===== config.mk =====
export PLATFORM = ihp-sg13g2
export DESIGN_NAME = store_buffer
export DESIGN_NICKNAME = d
export VERILOG_FILES = /design/src/rtl/store_buffer.sv
export SDC_FILE = /design/constraint.sdc
export NUM_CORES = 1
export LEC_CHECK = 0
export ABC_AREA = 1
export CAP_MARGIN = 15
export CORE_AREA = 30 30 252 255
export CTS_CLUSTER_DIAMETER = 50
export DETAILED_ROUTE_END_ITERATION = 16
export DIE_AREA = 0 0 282 285
export DONT_BUFFER_PORTS = 1
export PLACE_DENSITY = 0.68
export SYNTH_ARGS = -nofsm -noshare
export SYNTH_HDL_FRONTEND = slang
export SYNTH_SLANG_ARGS = --single-unit
export TNS_END_PERCENT = 30

===== constraint.sdc =====
create_clock -name clk -period 2.5 [get_ports clk]
set_input_delay 0 -clock clk [delete_from_list [all_inputs] [get_ports clk]]
set_output_delay 0 -clock clk [all_outputs]
set_load 0.02 [all_outputs]

===== src/rtl/store_buffer.sv =====
// Posted-write store buffer in front of the byte-addressed data memory.
// Stores are queued in a small FIFO and drained one per cycle in program order.
// Loads go straight to memory unless they overlap a pending store. The block
// arbitrates the memory's single address port between load issue and drain.
// DMWR_*/DMRE_* values below mirror the ctrl_encode_def.v codes.
module store_buffer #(
    parameter int DEPTH = 4,
    parameter int AW    = 10
) (
    input  logic          clk,
    input  logic          rst,
    input  logic          st_valid,
    output logic          st_ready,
    input  logic [1:0]    st_type,
    input  logic [AW-1:0] st_addr,
    input  logic [31:0]   st_data,
    input  logic          ld_valid,
    input  logic [2:0]    ld_type,
    input  logic [AW-1:0] ld_addr,
    output logic          ld_stall,
    output logic          sb_empty,
    output logic [1:0]    dm_wr,
    output logic [2:0]    dm_re,
    output logic [AW-1:0] dm_addr,
    output logic [31:0]   dm_din
);

    localparam int PW = $clog2(DEPTH);
    localparam int CW = PW + 1;

    localparam logic [1:0] DMWR_NOP = 2'b00;
    localparam logic [1:0] DMWR_SW  = 2'b01;
    localparam logic [1:0] DMWR_SH  = 2'b10;
    localparam logic [1:0] DMWR_SB  = 2'b11;

    localparam logic [2:0] DMRE_NOP = 3'b000;
    localparam logic [2:0] DMRE_LW  = 3'b001;
    localparam logic [2:0] DMRE_LH  = 3'b010;
    localparam logic [2:0] DMRE_LHU = 3'b011;

    // Access size in bytes for a store code.
    function automatic logic [2:0] st_bytes(input logic [1:0] t);
        case (t)
            DMWR_SW: st_bytes = 3'd4;
            DMWR_SH: st_bytes = 3'd2;
            default: st_bytes = 3'd1;
        endcase
    endfunction

    // Access size in bytes for a load code.
    function automatic logic [2:0] ld_bytes(input logic [2:0] t);
        case (t)
            DMRE_LW:           ld_bytes = 3'd4;
            DMRE_LH, DMRE_LHU: ld_bytes = 3'd2;
            default:           ld_bytes = 3'd1;
        endcase
    endfunction

    // Byte ranges [a, a+na) and [b, b+nb) intersect; one extra bit so ends never wrap.
    function automatic logic ranges_overlap(input logic [AW-1:0] a, input logic [2:0] na,
                                            input logic [AW-1:0] b, input logic [2:0] nb);
        logic [AW:0] a_lo, a_end, b_lo, b_end;
        a_lo  = {1'b0, a};
        b_lo  = {1'b0, b};
        a_end = a_lo + {{(AW-2){1'b0}}, na};
        b_end = b_lo + {{(AW-2){1'b0}}, nb};
        ranges_overlap = (a_lo < b_end) && (b_lo < a_end);
    endfunction

    logic [1:0]    r_type [DEPTH];
    logic [AW-1:0] r_addr [DEPTH];
    logic [31:0]   r_data [DEPTH];
    logic [PW-1:0] r_wptr;
    logic [PW-1:0] r_rptr;
    logic [CW-1:0] r_count;

    logic          w_ld_live;
    logic          w_full;
    logic          w_overlap;
    logic          w_enq;
    logic          w_drain;
    logic [PW-1:0] w_scan_idx;

    assign w_full    = (r_count == CW'(DEPTH));
    assign w_ld_live = ld_valid && (ld_type != DMRE_NOP) && !rst;
    assign st_ready  = !rst && (r_count < CW'(DEPTH));
    assign sb_empty  = rst || (r_count == '0);
    assign w_enq     = st_valid && st_ready && (st_type != DMWR_NOP);

    // Compare the live load against every occupied entry, not just the head.
    always_comb begin
        w_overlap  = 1'b0;
        w_scan_idx = r_rptr;
        for (int i = 0; i < DEPTH; i++) begin
            w_scan_idx = r_rptr + PW'(i);
            if ((CW'(i) < r_count) &&
                ranges_overlap(r_addr[w_scan_idx], st_bytes(r_type[w_scan_idx]),
                               ld_addr, ld_bytes(ld_type)))
                w_overlap = 1'b1;
        end
    end

    // Address-port arbitration: hazard drain, anti-starvation drain, load issue, idle drain.
    always_comb begin
        w_drain  = 1'b0;
        ld_stall = 1'b0;
        dm_wr    = DMWR_NOP;
        dm_re    = DMRE_NOP;
        dm_addr  = '0;
        dm_din   = '0;
        if (!rst) begin
            if (w_ld_live && (w_overlap || (w_full && st_valid))) begin
                w_drain  = 1'b1;
                ld_stall = 1'b1;
            end else if (w_ld_live) begin
                dm_re   = ld_type;
                dm_addr = ld_addr;
            end else if (r_count != '0) begin
                w_drain = 1'b1;
            end
        end
        if (w_drain) begin
            dm_wr   = r_type[r_rptr];
            dm_addr = r_addr[r_rptr];
            dm_din  = r_data[r_rptr];
        end
    end

    // FIFO control: pointers and occupancy; reset discards every pending store.
    always_ff @(posedge clk) begin
        if (rst) begin
            r_wptr  <= '0;
            r_rptr  <= '0;
            r_count <= '0;
        end else begin
            if (w_enq)
                r_wptr <= r_wptr + 1'b1;
            if (w_drain)
                r_rptr <= r_rptr + 1'b1;
            case ({w_enq, w_drain})
                2'b10:   r_count <= r_count + 1'b1;
                2'b01:   r_count <= r_count - 1'b1;
                default: r_count <= r_count;
            endcase
        end
    end

    // FIFO payload: written on enqueue only; contents are don't-care when unoccupied.
    always_ff @(posedge clk) begin
        if (w_enq) begin
            r_type[r_wptr] <= st_type;
            r_addr[r_wptr] <= st_addr;
            r_data[r_wptr] <= st_data;
        end
    end

endmodule


==> results of run 1 <==
-- metrics by stage --
| stage | cell area, µm² | hold WS [ns] | instances |
|---|---|---|---|
| after floorplan | 22800 | 0.104 | 1869 |
| after global placement | 24400 | 0.0653 | 2065 |
| after detailed placement | 24400 | 0.0641 | 2065 |
| after CTS | 27100 | 0.0545 | 2192 |
| after global routing | 27500 | 0.113 | 2199 |
| final | 27500 | 0.0907 | 2199 |
-- registers in the layout, summed over array words and instances, names as in the netlist, named ones only --
name	cells
r_data	128
r_addr	40
r_wptr	2
r_count	3
r_type	8
r_rptr	2
-- logic make-up after synthesis --
group / synth area share
flops: 0.422
buf+inv: 0.0869
xor+xnor: 0.0216
other cells: 0.000338
compound gates: 0.201
simple gates: 0.267
mux: 0.000845
-- synthesized netlist by cell type (2+ instances only) --
cell type / number
buf_1: 75
and2_1: 2
nor2b_1: 7
nand3_1: 48
buf_4: 7
nor2_1: 76
a221oi_1: 34
inv_4: 4
a21oi_2: 5
buf_2: 12
buf_8: 8
nand4_1: 6
nand2_2: 10
xnor2_1: 22
dfrbpq_1: 185
a22oi_1: 20
o21ai_1: 248
inv_1: 160
nand2_1: 545
or2_1: 2
nor2b_2: 2
nand2b_1: 43
xor2_1: 10
nor3_1: 4
nor2_2: 5
a21oi_1: 142
-- critical path, delay by kind of cell (launching register included) --
kind,cells,cell delay (ns)
AO/OA/AOI/OAI,4,0.45
AND/OR/NAND/NOR,16,1.28
buffers and inverters,8,0.70
flip-flops,1,0.20
-- cell type report --
class | instances | area share
Clock inverter | 7 | 0.00139
Timing Repair Buffer | 376 | 0.136
Sequential cell | 185 | 0.330
Clock buffer | 49 | 0.0547
Multi-Input combinational cell | 1232 | 0.395
Inverter | 165 | 0.0340
Tie cell | 185 | 0.0489
-- metal layers --
layer | routed length, µm | GRT usage
Metal3 | 21200 | 0.122
Metal4 | 1830 | 0.00160
Metal2 | 25600 | 0.192
Metal5 | 12 | 0
-- how the worst max path moves through the flow --
stage	from	slack, ns	endpoint	cells past startpoint
2_1_floorplan	r_rptr[0]	0.11	r_count[2]	29
6_report	r_rptr[0]	-0.49	dm_din[21]	28
5_1_grt	r_rptr[0]	-0.73	dm_din[3]	29
3_5_place_dp	register	-0.24	r_count[2]	29
3_3_place_gp	register	-0.15	r_count[2]	28
4_1_cts	r_rptr[0]	-0.46	dm_din[21]	30
-- power by group --
group	internal, mW	total [mW]	switching [mW]
registers	4.64	4.86	0.219
logic	1.96	4.68	2.72
clock network	1.91	2.85	0.945
total	8.51	12.4	3.89
-- what timing repair did --
action,CTS,global route
endpoints found under the setup margin,55,55
setup buffers,25,8
hold buffers,46,0
pin swaps,21,35
gates cloned,0,0
hold endpoints to repair,185,0
resized for setup,48,76
==> impl_metrics.ini, run 1 <==
[outcome]
status = finished, violations left
violations = fanout limit, setup timing

[route]
postRouteAntennaNets = 0
routed_wirelength_um = 48700
drt-initial-drc-count = 598
via_per_inst = 5.52
vias = 12100
routedWlPerCell_um = 22.1
drt-pass1-iter-count = 5
route.detailed.drc = 0

[grt]
grt_first_pass_wirelength_um = 75000
track_usage = 0.0772
grt_pass1_vias = 11800
grt_max_degree = 17
antenna_found_initial = 0
gr-total-overflow = 0

[sta]
grt_setup_unrepaired = yes
worstMarginPinSlew_ns = 0.304
post-route-period-util = 1.19
setup_viol = 55
final-hold-violation-count = 0
relSlewSlack = 0.879
drv_fanout = 1
timing.fmax_mhz = 335
finClkSkew_ns = 0.0141
period_needed_ns = 2.99
slew_viol_final = 0
finalSetupTns_ns = -21.50
setup_ws_ns = -0.486

[pwr]
p_per_area_nw_per_um2 = 451
max-vdd-ir-drop_mv = 12.2
total_power_mw = 12.4
power_leakage_nw = 1520

[min_path]
hp-class = input pin to output port
worstHoldEndpoint = st_ready
whs_path_depth = 1
hold_start = rst

[cts]
clk_latency_ns = 0.38
clk_pin_slew_ns = 0.03
h-tree-depth = 5
cts_made_buffers = 49
clock-sinks = 185
root_buffer = buf_8
cts_tree = done
cts.path.max_buffers = 3

[critical_path]
r2r_start = r_rptr[0]
critPathRequiredTime_ns = 2.50
path_class = register to output port
ff2ff_setup_slack_ns = -0.37
crit_arrival_ns = 2.99
reg2reg_depth = 33
crit_path_max_fanout = 8
worst_path_max_delay_cell = dfrbpq_2
cp-start-kind = register
rr_endpoint = r_count[1]
slowest_delay_ns = 0.20
path_common_cell = nand2_2
cp-end-kind = output port

[final_layout]
register_area_um2 = 9070
drive_gt1_frac = 0.120
antenna_cells = 0
multi_input_area_um2 = 10900
nFillCells = 2847
layout_commonest_cell = nand2_1
finish.utilization = 0.556
final_nets = 2255
area_growth_pct = 28.0
layout_common_cells = nand2_1 (491), o21ai_1 (248), buf_1 (237), tiehi (185), dfrbpq_1 (181)

[logic_synthesis]
synth_ff_type = dfrbpq_1
syn_area_per_cell_um2 = 12.7
yosys.area.top_type_share = 0.422
ys_ff_latch = 185
synth_warnings = 1
yosysTopAreaCell = dfrbpq_1
ys_seq_area_frac = 0.422
netlist_top_cells_area = dfrbpq_1 (42%), nand2_1 (18%), o21ai_1 (10%)
yosysUniqueCellTypes = 29
syn_inst = 1685
syn-cell-area_um2 = 21500

[floorplan]
tap_cells = 0
ioPinCount = 111
rows = 59
die_x_um = 282
die_h_um = 285
core_area_um2 = 49500
initial_utilization = 0.434
dieArea_um2 = 80400

[place]
dp_hpwl_um = 38500
port_buffers = 0
place_ws_ns = -0.236
globalplace.congestion = 0.523

[run]
maxCapViolCount = 0
Note: power is estimated with default switching activity, not from simulation.
==> run 2, diff against run 1 <==
--- a/config.mk
+++ b/config.mk
@@ -13,6 +13,8 @@
 export DIE_AREA = 0 0 282 285
 export DONT_BUFFER_PORTS = 1
 export PLACE_DENSITY = 0.68
+export REMOVE_ABC_BUFFERS = 1
+export SKIP_CTS_REPAIR_TIMING = 1
 export SYNTH_ARGS = -nofsm -noshare
 export SYNTH_HDL_FRONTEND = slang
 export SYNTH_SLANG_ARGS = --single-unit
==> run 2 against run 1 <==
  * The flow still finishes with violations (fanout limit, setup timing)
  * Flip-flop and latch count is the same
  * Maximum frequency fell by 2.6%
  * Global-route usage shrank 0.13 points
  * Clock-buffer cell count is the same
  * Routed wire length decreased by 1.6%
  * Total power shrank 2.4%
  * Utilization down 0.95 points
  * Cell count shrank 1.1%
  * Critical endpoint is now dm_addr[4]
  * Largest power group unchanged
==> impl_metrics.ini, run 2 (synthesized netlist as in run 1, its figures left out) <==
[critical_path]
slowest_delay_ns = 0.18
crit_family = simple AND/OR/NAND/NOR gates
path_class = register to output port
cp.depth = 32
critPathRequiredTime_ns = 2.50
crit_arrival_ns = 3.07
path_common_cell = nand2_1
cp-end-kind = output port
ff2ff_setup_slack_ns = -0.29
cp.buffers_inverters = 7
r2r_start = r_rptr[0]
cp-startpoint = r_rptr[0]
cp-start-kind = register
worst_path_max_delay_cell = dfrbpq_2
crit_path_max_fanout = 8
reg2reg_depth = 31

[floorplan]
die_x_um = 282
core_area_um2 = 49500
rows = 59
initial_utilization = 0.434
die_h_um = 285
tap_cells = 0
dieArea_um2 = 80400
ioPinCount = 111

[sta]
fin_hold_ws_ns = 0.0144
setup_ws_ns = -0.566
relSlewSlack = 0.854
post-route-period-util = 1.23
finClkSkew_ns = 0.00617
timing.fmax_mhz = 326
worstMarginPinSlew_ns = 0.365
grt_setup_unrepaired = yes
drv_fanout = 1
slew_viol_final = 0
period_needed_ns = 3.07
setup_viol = 55
final-hold-violation-count = 0

[final_layout]
area_growth_pct = 25.8
finalNonFillerCells = 2174
largest_reg_flops = 128
final_nets = 2230
finish.utilization = 0.546
reg.largest.list = r_data (128), r_addr (40), r_type (8)
multi_input_area_um2 = 10600
layout_commonest_cell = nand2_1
layout_common_cells = nand2_1 (536), o21ai_1 (248), buf_1 (212), tiehi (185), dfrbpq_1 (184)
antenna_cells = 0
largest_register = r_data
nFillCells = 2866
register_area_um2 = 9060
final_area_um2 = 27000
drive_gt1_frac = 0.0888

[place]
globalplace.congestion = 0.529
port_buffers = 0
dp_cells = 2060
dp_hpwl_um = 38400
place_area_um2 = 24400

[route]
via_per_inst = 5.49
routed_wirelength_um = 47900
drt-initial-drc-count = 609
postRouteAntennaNets = 0
route.detailed.drc = 0
vias = 11900
drt-pass1-iter-count = 5
routedWlPerCell_um = 22.0

[cts]
cts.path.max_buffers = 3
h-tree-depth = 5
clock-sinks = 185
clk_latency_ns = 0.37
cts_made_buffers = 49
root_buffer = buf_8
clk_pin_slew_ns = 0.03
cts_tree = done

[min_path]
whs_path_depth = 6
hp-class = input pin to register
hold_start = ld_valid

[grt]
grt_max_degree = 17
track_usage = 0.0759
gr-total-overflow = 0
antenna_found_initial = 0
grt_pass1_vias = 11600
grt_first_pass_wirelength_um = 74000

[run]
maxCapViolCount = 0

[pwr]
max-vdd-ir-drop_mv = 26.1
power_leakage_nw = 1550
p_per_area_nw_per_um2 = 448

[outcome]
status = finished, violations left
violations = fanout limit, setup timing
[run 2: cell types whose count changed in the layout (fill, tap and decap cells not counted), sizes merged]
cell | before | now
buf | 379 | 355
dlygate4sd3 | 46 | 45
[run 2: path summary, 6_finish.rpt]
path                                     end
worst max-delay path              dm_addr[4]
worst min-delay path              r_count[2]
worst max register to register    r_count[1]
worst min register to register  r_data[2][3]
[run 2: where the power goes]
group	switching, mW	internal (mW)
registers	0.203	4.64
clock network	0.934	1.91
logic	2.58	1.83
total	3.72	8.37
[run 2: layout make-up]
type / count / share of cell area
Tie cell: 185 / 0.0497
Multi-Input combinational cell: 1232 / 0.393
Inverter: 165 / 0.0346
Clock buffer: 49 / 0.0557
Timing Repair Buffer: 351 / 0.130
Sequential cell: 185 / 0.336
Clock inverter: 7 / 0.00141
[run 2: metrics by stage]
stage | setup WS, ns | setup TNS [ns] | total power [mW]
detailed placement | -0.197 | -7.12 | 9.08
global placement | -0.113 | -2.87 | 8.96
floorplan | -1.42 | -95.69 | 7.57
finish | -0.566 | -25.11 | 12.1
global route | -0.810 | -38.82 | 12.8
CTS | -0.602 | -26.44 | 11.9
[run 2: metal layers]
layer | part of all wire | global-route usage | routed length (µm)
Metal4 | 0.028 | 0.000160 | 1320
Metal3 | 0.45 | 0.126 | 21500
Metal2 | 0.52 | 0.184 | 25000
Metal5 | 0 | 0 | 0
[run 2: worst min-delay path: stages]
cell and delay [ns]:
nand2_1 0.04, nand2b_1 0.11, nand4_1 0.09, a21oi_2 0.05, nand2_1 0.03, inv_1 0.03
==> run 3, diff against run 2 <==
--- a/config.mk
+++ b/config.mk
@@ -5,14 +5,14 @@
 export SDC_FILE = /design/constraint.sdc
 export NUM_CORES = 1
 export LEC_CHECK = 0
-export ABC_AREA = 1
 export CAP_MARGIN = 15
-export CORE_AREA = 30 30 252 255
+export CORE_AREA = 30 30 257 260
 export CTS_CLUSTER_DIAMETER = 50
 export DETAILED_ROUTE_END_ITERATION = 16
-export DIE_AREA = 0 0 282 285
+export DIE_AREA = 0 0 287 290
 export DONT_BUFFER_PORTS = 1
 export PLACE_DENSITY = 0.68
+export RECOVER_POWER = 25
 export REMOVE_ABC_BUFFERS = 1
 export SKIP_CTS_REPAIR_TIMING = 1
 export SYNTH_ARGS = -nofsm -noshare
==> run 3 against run 2 <==
  * The flow finishes with violations (hold timing, fanout limit, setup timing)
  * Via count shrank 15%
  * Setup slack gained 0.11 ns
  * Flip-flop and latch count is the same
  * Register-to-register slack gained 0.14 ns
  * Maximum frequency grew 3.7%
  * Worst hold slack lost 0.044 ns
  * Combinational power shrank 37%
  * Critical path type unchanged
==> impl_metrics.ini, run 3 <==
[route]
postRouteAntennaNets = 0
via_per_inst = 6.25
routed_wirelength_um = 49100
metal4WireLength_um = 1520
vias = 10200
routedWlPerCell_um = 30.3
route.detailed.drc = 0
drt-initial-drc-count = 488
drt-pass1-iter-count = 4
wl_metal3_um = 22100
wl_metal2_um = 25500

[critical_path]
cp-start-kind = register
ff2ff_setup_slack_ns = -0.15
critPathRequiredTime_ns = 2.50
path_class = register to output port
path_cells = buf_8 -> mux4_1 -> buf_2 -> nand2b_2 -> inv_1 -> a221oi_1 -> o21ai_1 -> buf_4 -> o21ai_1 -> nand4_1 -> a21o_1 -> a221oi_1 -> a22oi_1 -> nand3_1 -> nand2_2 -> buf_8 -> buf_8 -> nor2b_1 -> buf_2
crit_path_max_fanout = 8
cp.buffers_inverters = 7
cp-end-kind = output port
cp.depth = 19
crit_family = compound AO/OA/AOI/OAI gates
slowest_delay_ns = 0.27
path_common_cell = buf_8
reg2reg_depth = 19
rr_endpoint = r_count[0]
worst_path_max_delay_cell = mux4_1
crit_arrival_ns = 2.96

[pwr]
p_int_mw = 8.11
netSwitchingPower_mw = 2.44
clock_power_share = 0.268
power_leakage_nw = 1680
max-vdd-ir-drop_mv = 7.82
combPwrFrac = 0.262
seq_power_share = 0.470
p_per_area_nw_per_um2 = 380
p_sw_frac = 0.231

[sta]
finalSetupTns_ns = -20.37
grt_setup_unrepaired = yes
fin_hold_ws_ns = -0.0293
period_needed_ns = 2.96
finClkSkew_ns = 0.0108
drv_fanout = 1
relSlewSlack = 0.794
final-hold-violation-count = 3
worstMarginPinSlew_ns = 0.518
setup_ws_ns = -0.456
post-route-period-util = 1.18
timing.fmax_mhz = 338
slew_viol_final = 0
setup_viol = 55

[logic_synthesis]
ys_ff_latch = 185
yosysTopAreaCell = dfrbpq_1
synth_warnings = 1
ys_seq_area_frac = 0.406
yosysMostFrequentCell = mux2_1
synthTopCellsByCount = mux2_1 (198), dfrbpq_1 (185), o21ai_1 (82), mux4_1 (71), buf_1 (69)
netlist_top_cells_area = dfrbpq_1 (41%), mux2_1 (16%), mux4_1 (12%)
syn-cell-area_um2 = 22300
syn_inst = 1180
yosys.area.top_type_share = 0.406
syn_area_per_cell_um2 = 18.9
yosysUniqueCellTypes = 38
synth_ff_type = dfrbpq_1

[final_layout]
largest_reg_flops = 128
final_nets = 1680
drive_gt1_frac = 0.129
reg.largest.list = r_data (128), r_addr (40), r_type (8)
largest_register = r_data
layout_common_cells = mux2_1 (196), tiehi (185), dfrbpq_1 (181), buf_1 (163), o21ai_1 (82)
nFillCells = 2741
layout_commonest_cell = mux2_1
antenna_cells = 0
final_area_um2 = 27700
area_growth_pct = 24.1

[outcome]
status = finished, violations left
violations = hold timing, fanout limit, setup timing

[place]
globalplace.congestion = 0.519
port_buffers = 0
place_area_um2 = 24800
place_ws_ns = -0.141
dp_hpwl_um = 37900

[cts]
root_buffer = buf_8
cts.path.max_buffers = 3
clock-sinks = 185
cts_made_buffers = 49
clk_pin_slew_ns = 0.03
clk_latency_ns = 0.37
cts_tree = done
h-tree-depth = 5

[floorplan]
ioPinCount = 111
die_x_um = 287
dieArea_um2 = 83200
rows = 60
core_area_um2 = 51400
die_h_um = 290
tap_cells = 0
initial_utilization = 0.435

[grt]
grt_first_pass_wirelength_um = 72200
grt_pass1_vias = 10100
antenna_found_initial = 0
grt_max_degree = 27
track_usage = 0.0739
gr-total-overflow = 0

[min_path]
whs_path_depth = 4
hp-class = input pin to register
worstHoldEndpoint = r_count[0]
hold_start = st_valid

[run]
maxCapViolCount = 0
## run 3: cell types whose count changed after synthesis, sizes merged, moves of 33 or more
cell | previous run | this run
a21oi | 147 | 58
inv | 165 | 49
mux2 | 1 | 198
mux4 | 0 | 71
nand2 | 555 | 58
nor2b | 9 | 42
o21ai | 248 | 82
## run 3: kinds of logic (layout without fill, tap and decap cells)
kind of cell    after synthesis  in the layout  share of synthesized area
mux                         269            269                      0.282
other cells                   1            185                   0.000325
flops                       185            185                      0.406
compound gates              210            210                     0.0973
xor+xnor                     26             26                     0.0169
buf+inv                     154            414                     0.0619
simple gates                335            335                      0.136
## run 3: worst max path at each step
stage	start	endpoint	slack, ns
floorplan	register	dm_addr[0]	-1.39
global placement	register	dm_addr[6]	-0.16
detailed placement	r_rptr[1]	dm_addr[6]	-0.14
CTS	r_rptr[1]	dm_din[1]	-0.59
global route	register	dm_din[5]	-0.70
finish	register	dm_din[5]	-0.46
## run 3: worst min-delay path, cell delays in order
cell     delay, ns
nand3_1       0.07
xnor2_1       0.11
a21oi_1       0.08
nor3_2        0.05
## run 3: layout make-up
cell class | count | area (µm²) | share of cell area
multi-input combinational | 840 | 12100 | 0.435
clock inverter | 7 | 38.1 | 0.00137
tie | 185 | 1340 | 0.0484
sequential | 185 | 9070 | 0.327
timing repair buffer | 309 | 3430 | 0.124
clock buffer | 49 | 1500 | 0.0543
inverter | 49 | 272 | 0.00982
## run 3: per-stage QoR
stage / utilization / total power, mW / cells
after global routing: 0.540 / 11.0 / 1624
after global placement: 0.483 / 7.43 / 1500
after detailed placement: 0.483 / 7.49 / 1500
after CTS: 0.513 / 10.3 / 1556
after floorplan: - / 6.75 / 1259
final: 0.540 / 10.5 / 1624
## run 3: power by group through the flow
stage	combinational (mW)	clock (mW)	sequential [mW]
2_1_floorplan	1.79	0	4.97
3_5_place_dp	2.50	0	4.99
3_3_place_gp	2.47	0	4.97
6_report	2.77	2.83	4.96
4_1_cts	2.52	2.86	4.95
5_1_grt	3.00	2.98	5.00
## run 3: layer usage
layer,share of wire,track usage,vias up
Metal3,0.45,0.125,265
Metal2,0.52,0.174,4643
Metal4,0.031,0.000916,4
Metal1,-,-,5239
Metal5,0.00039,0,-
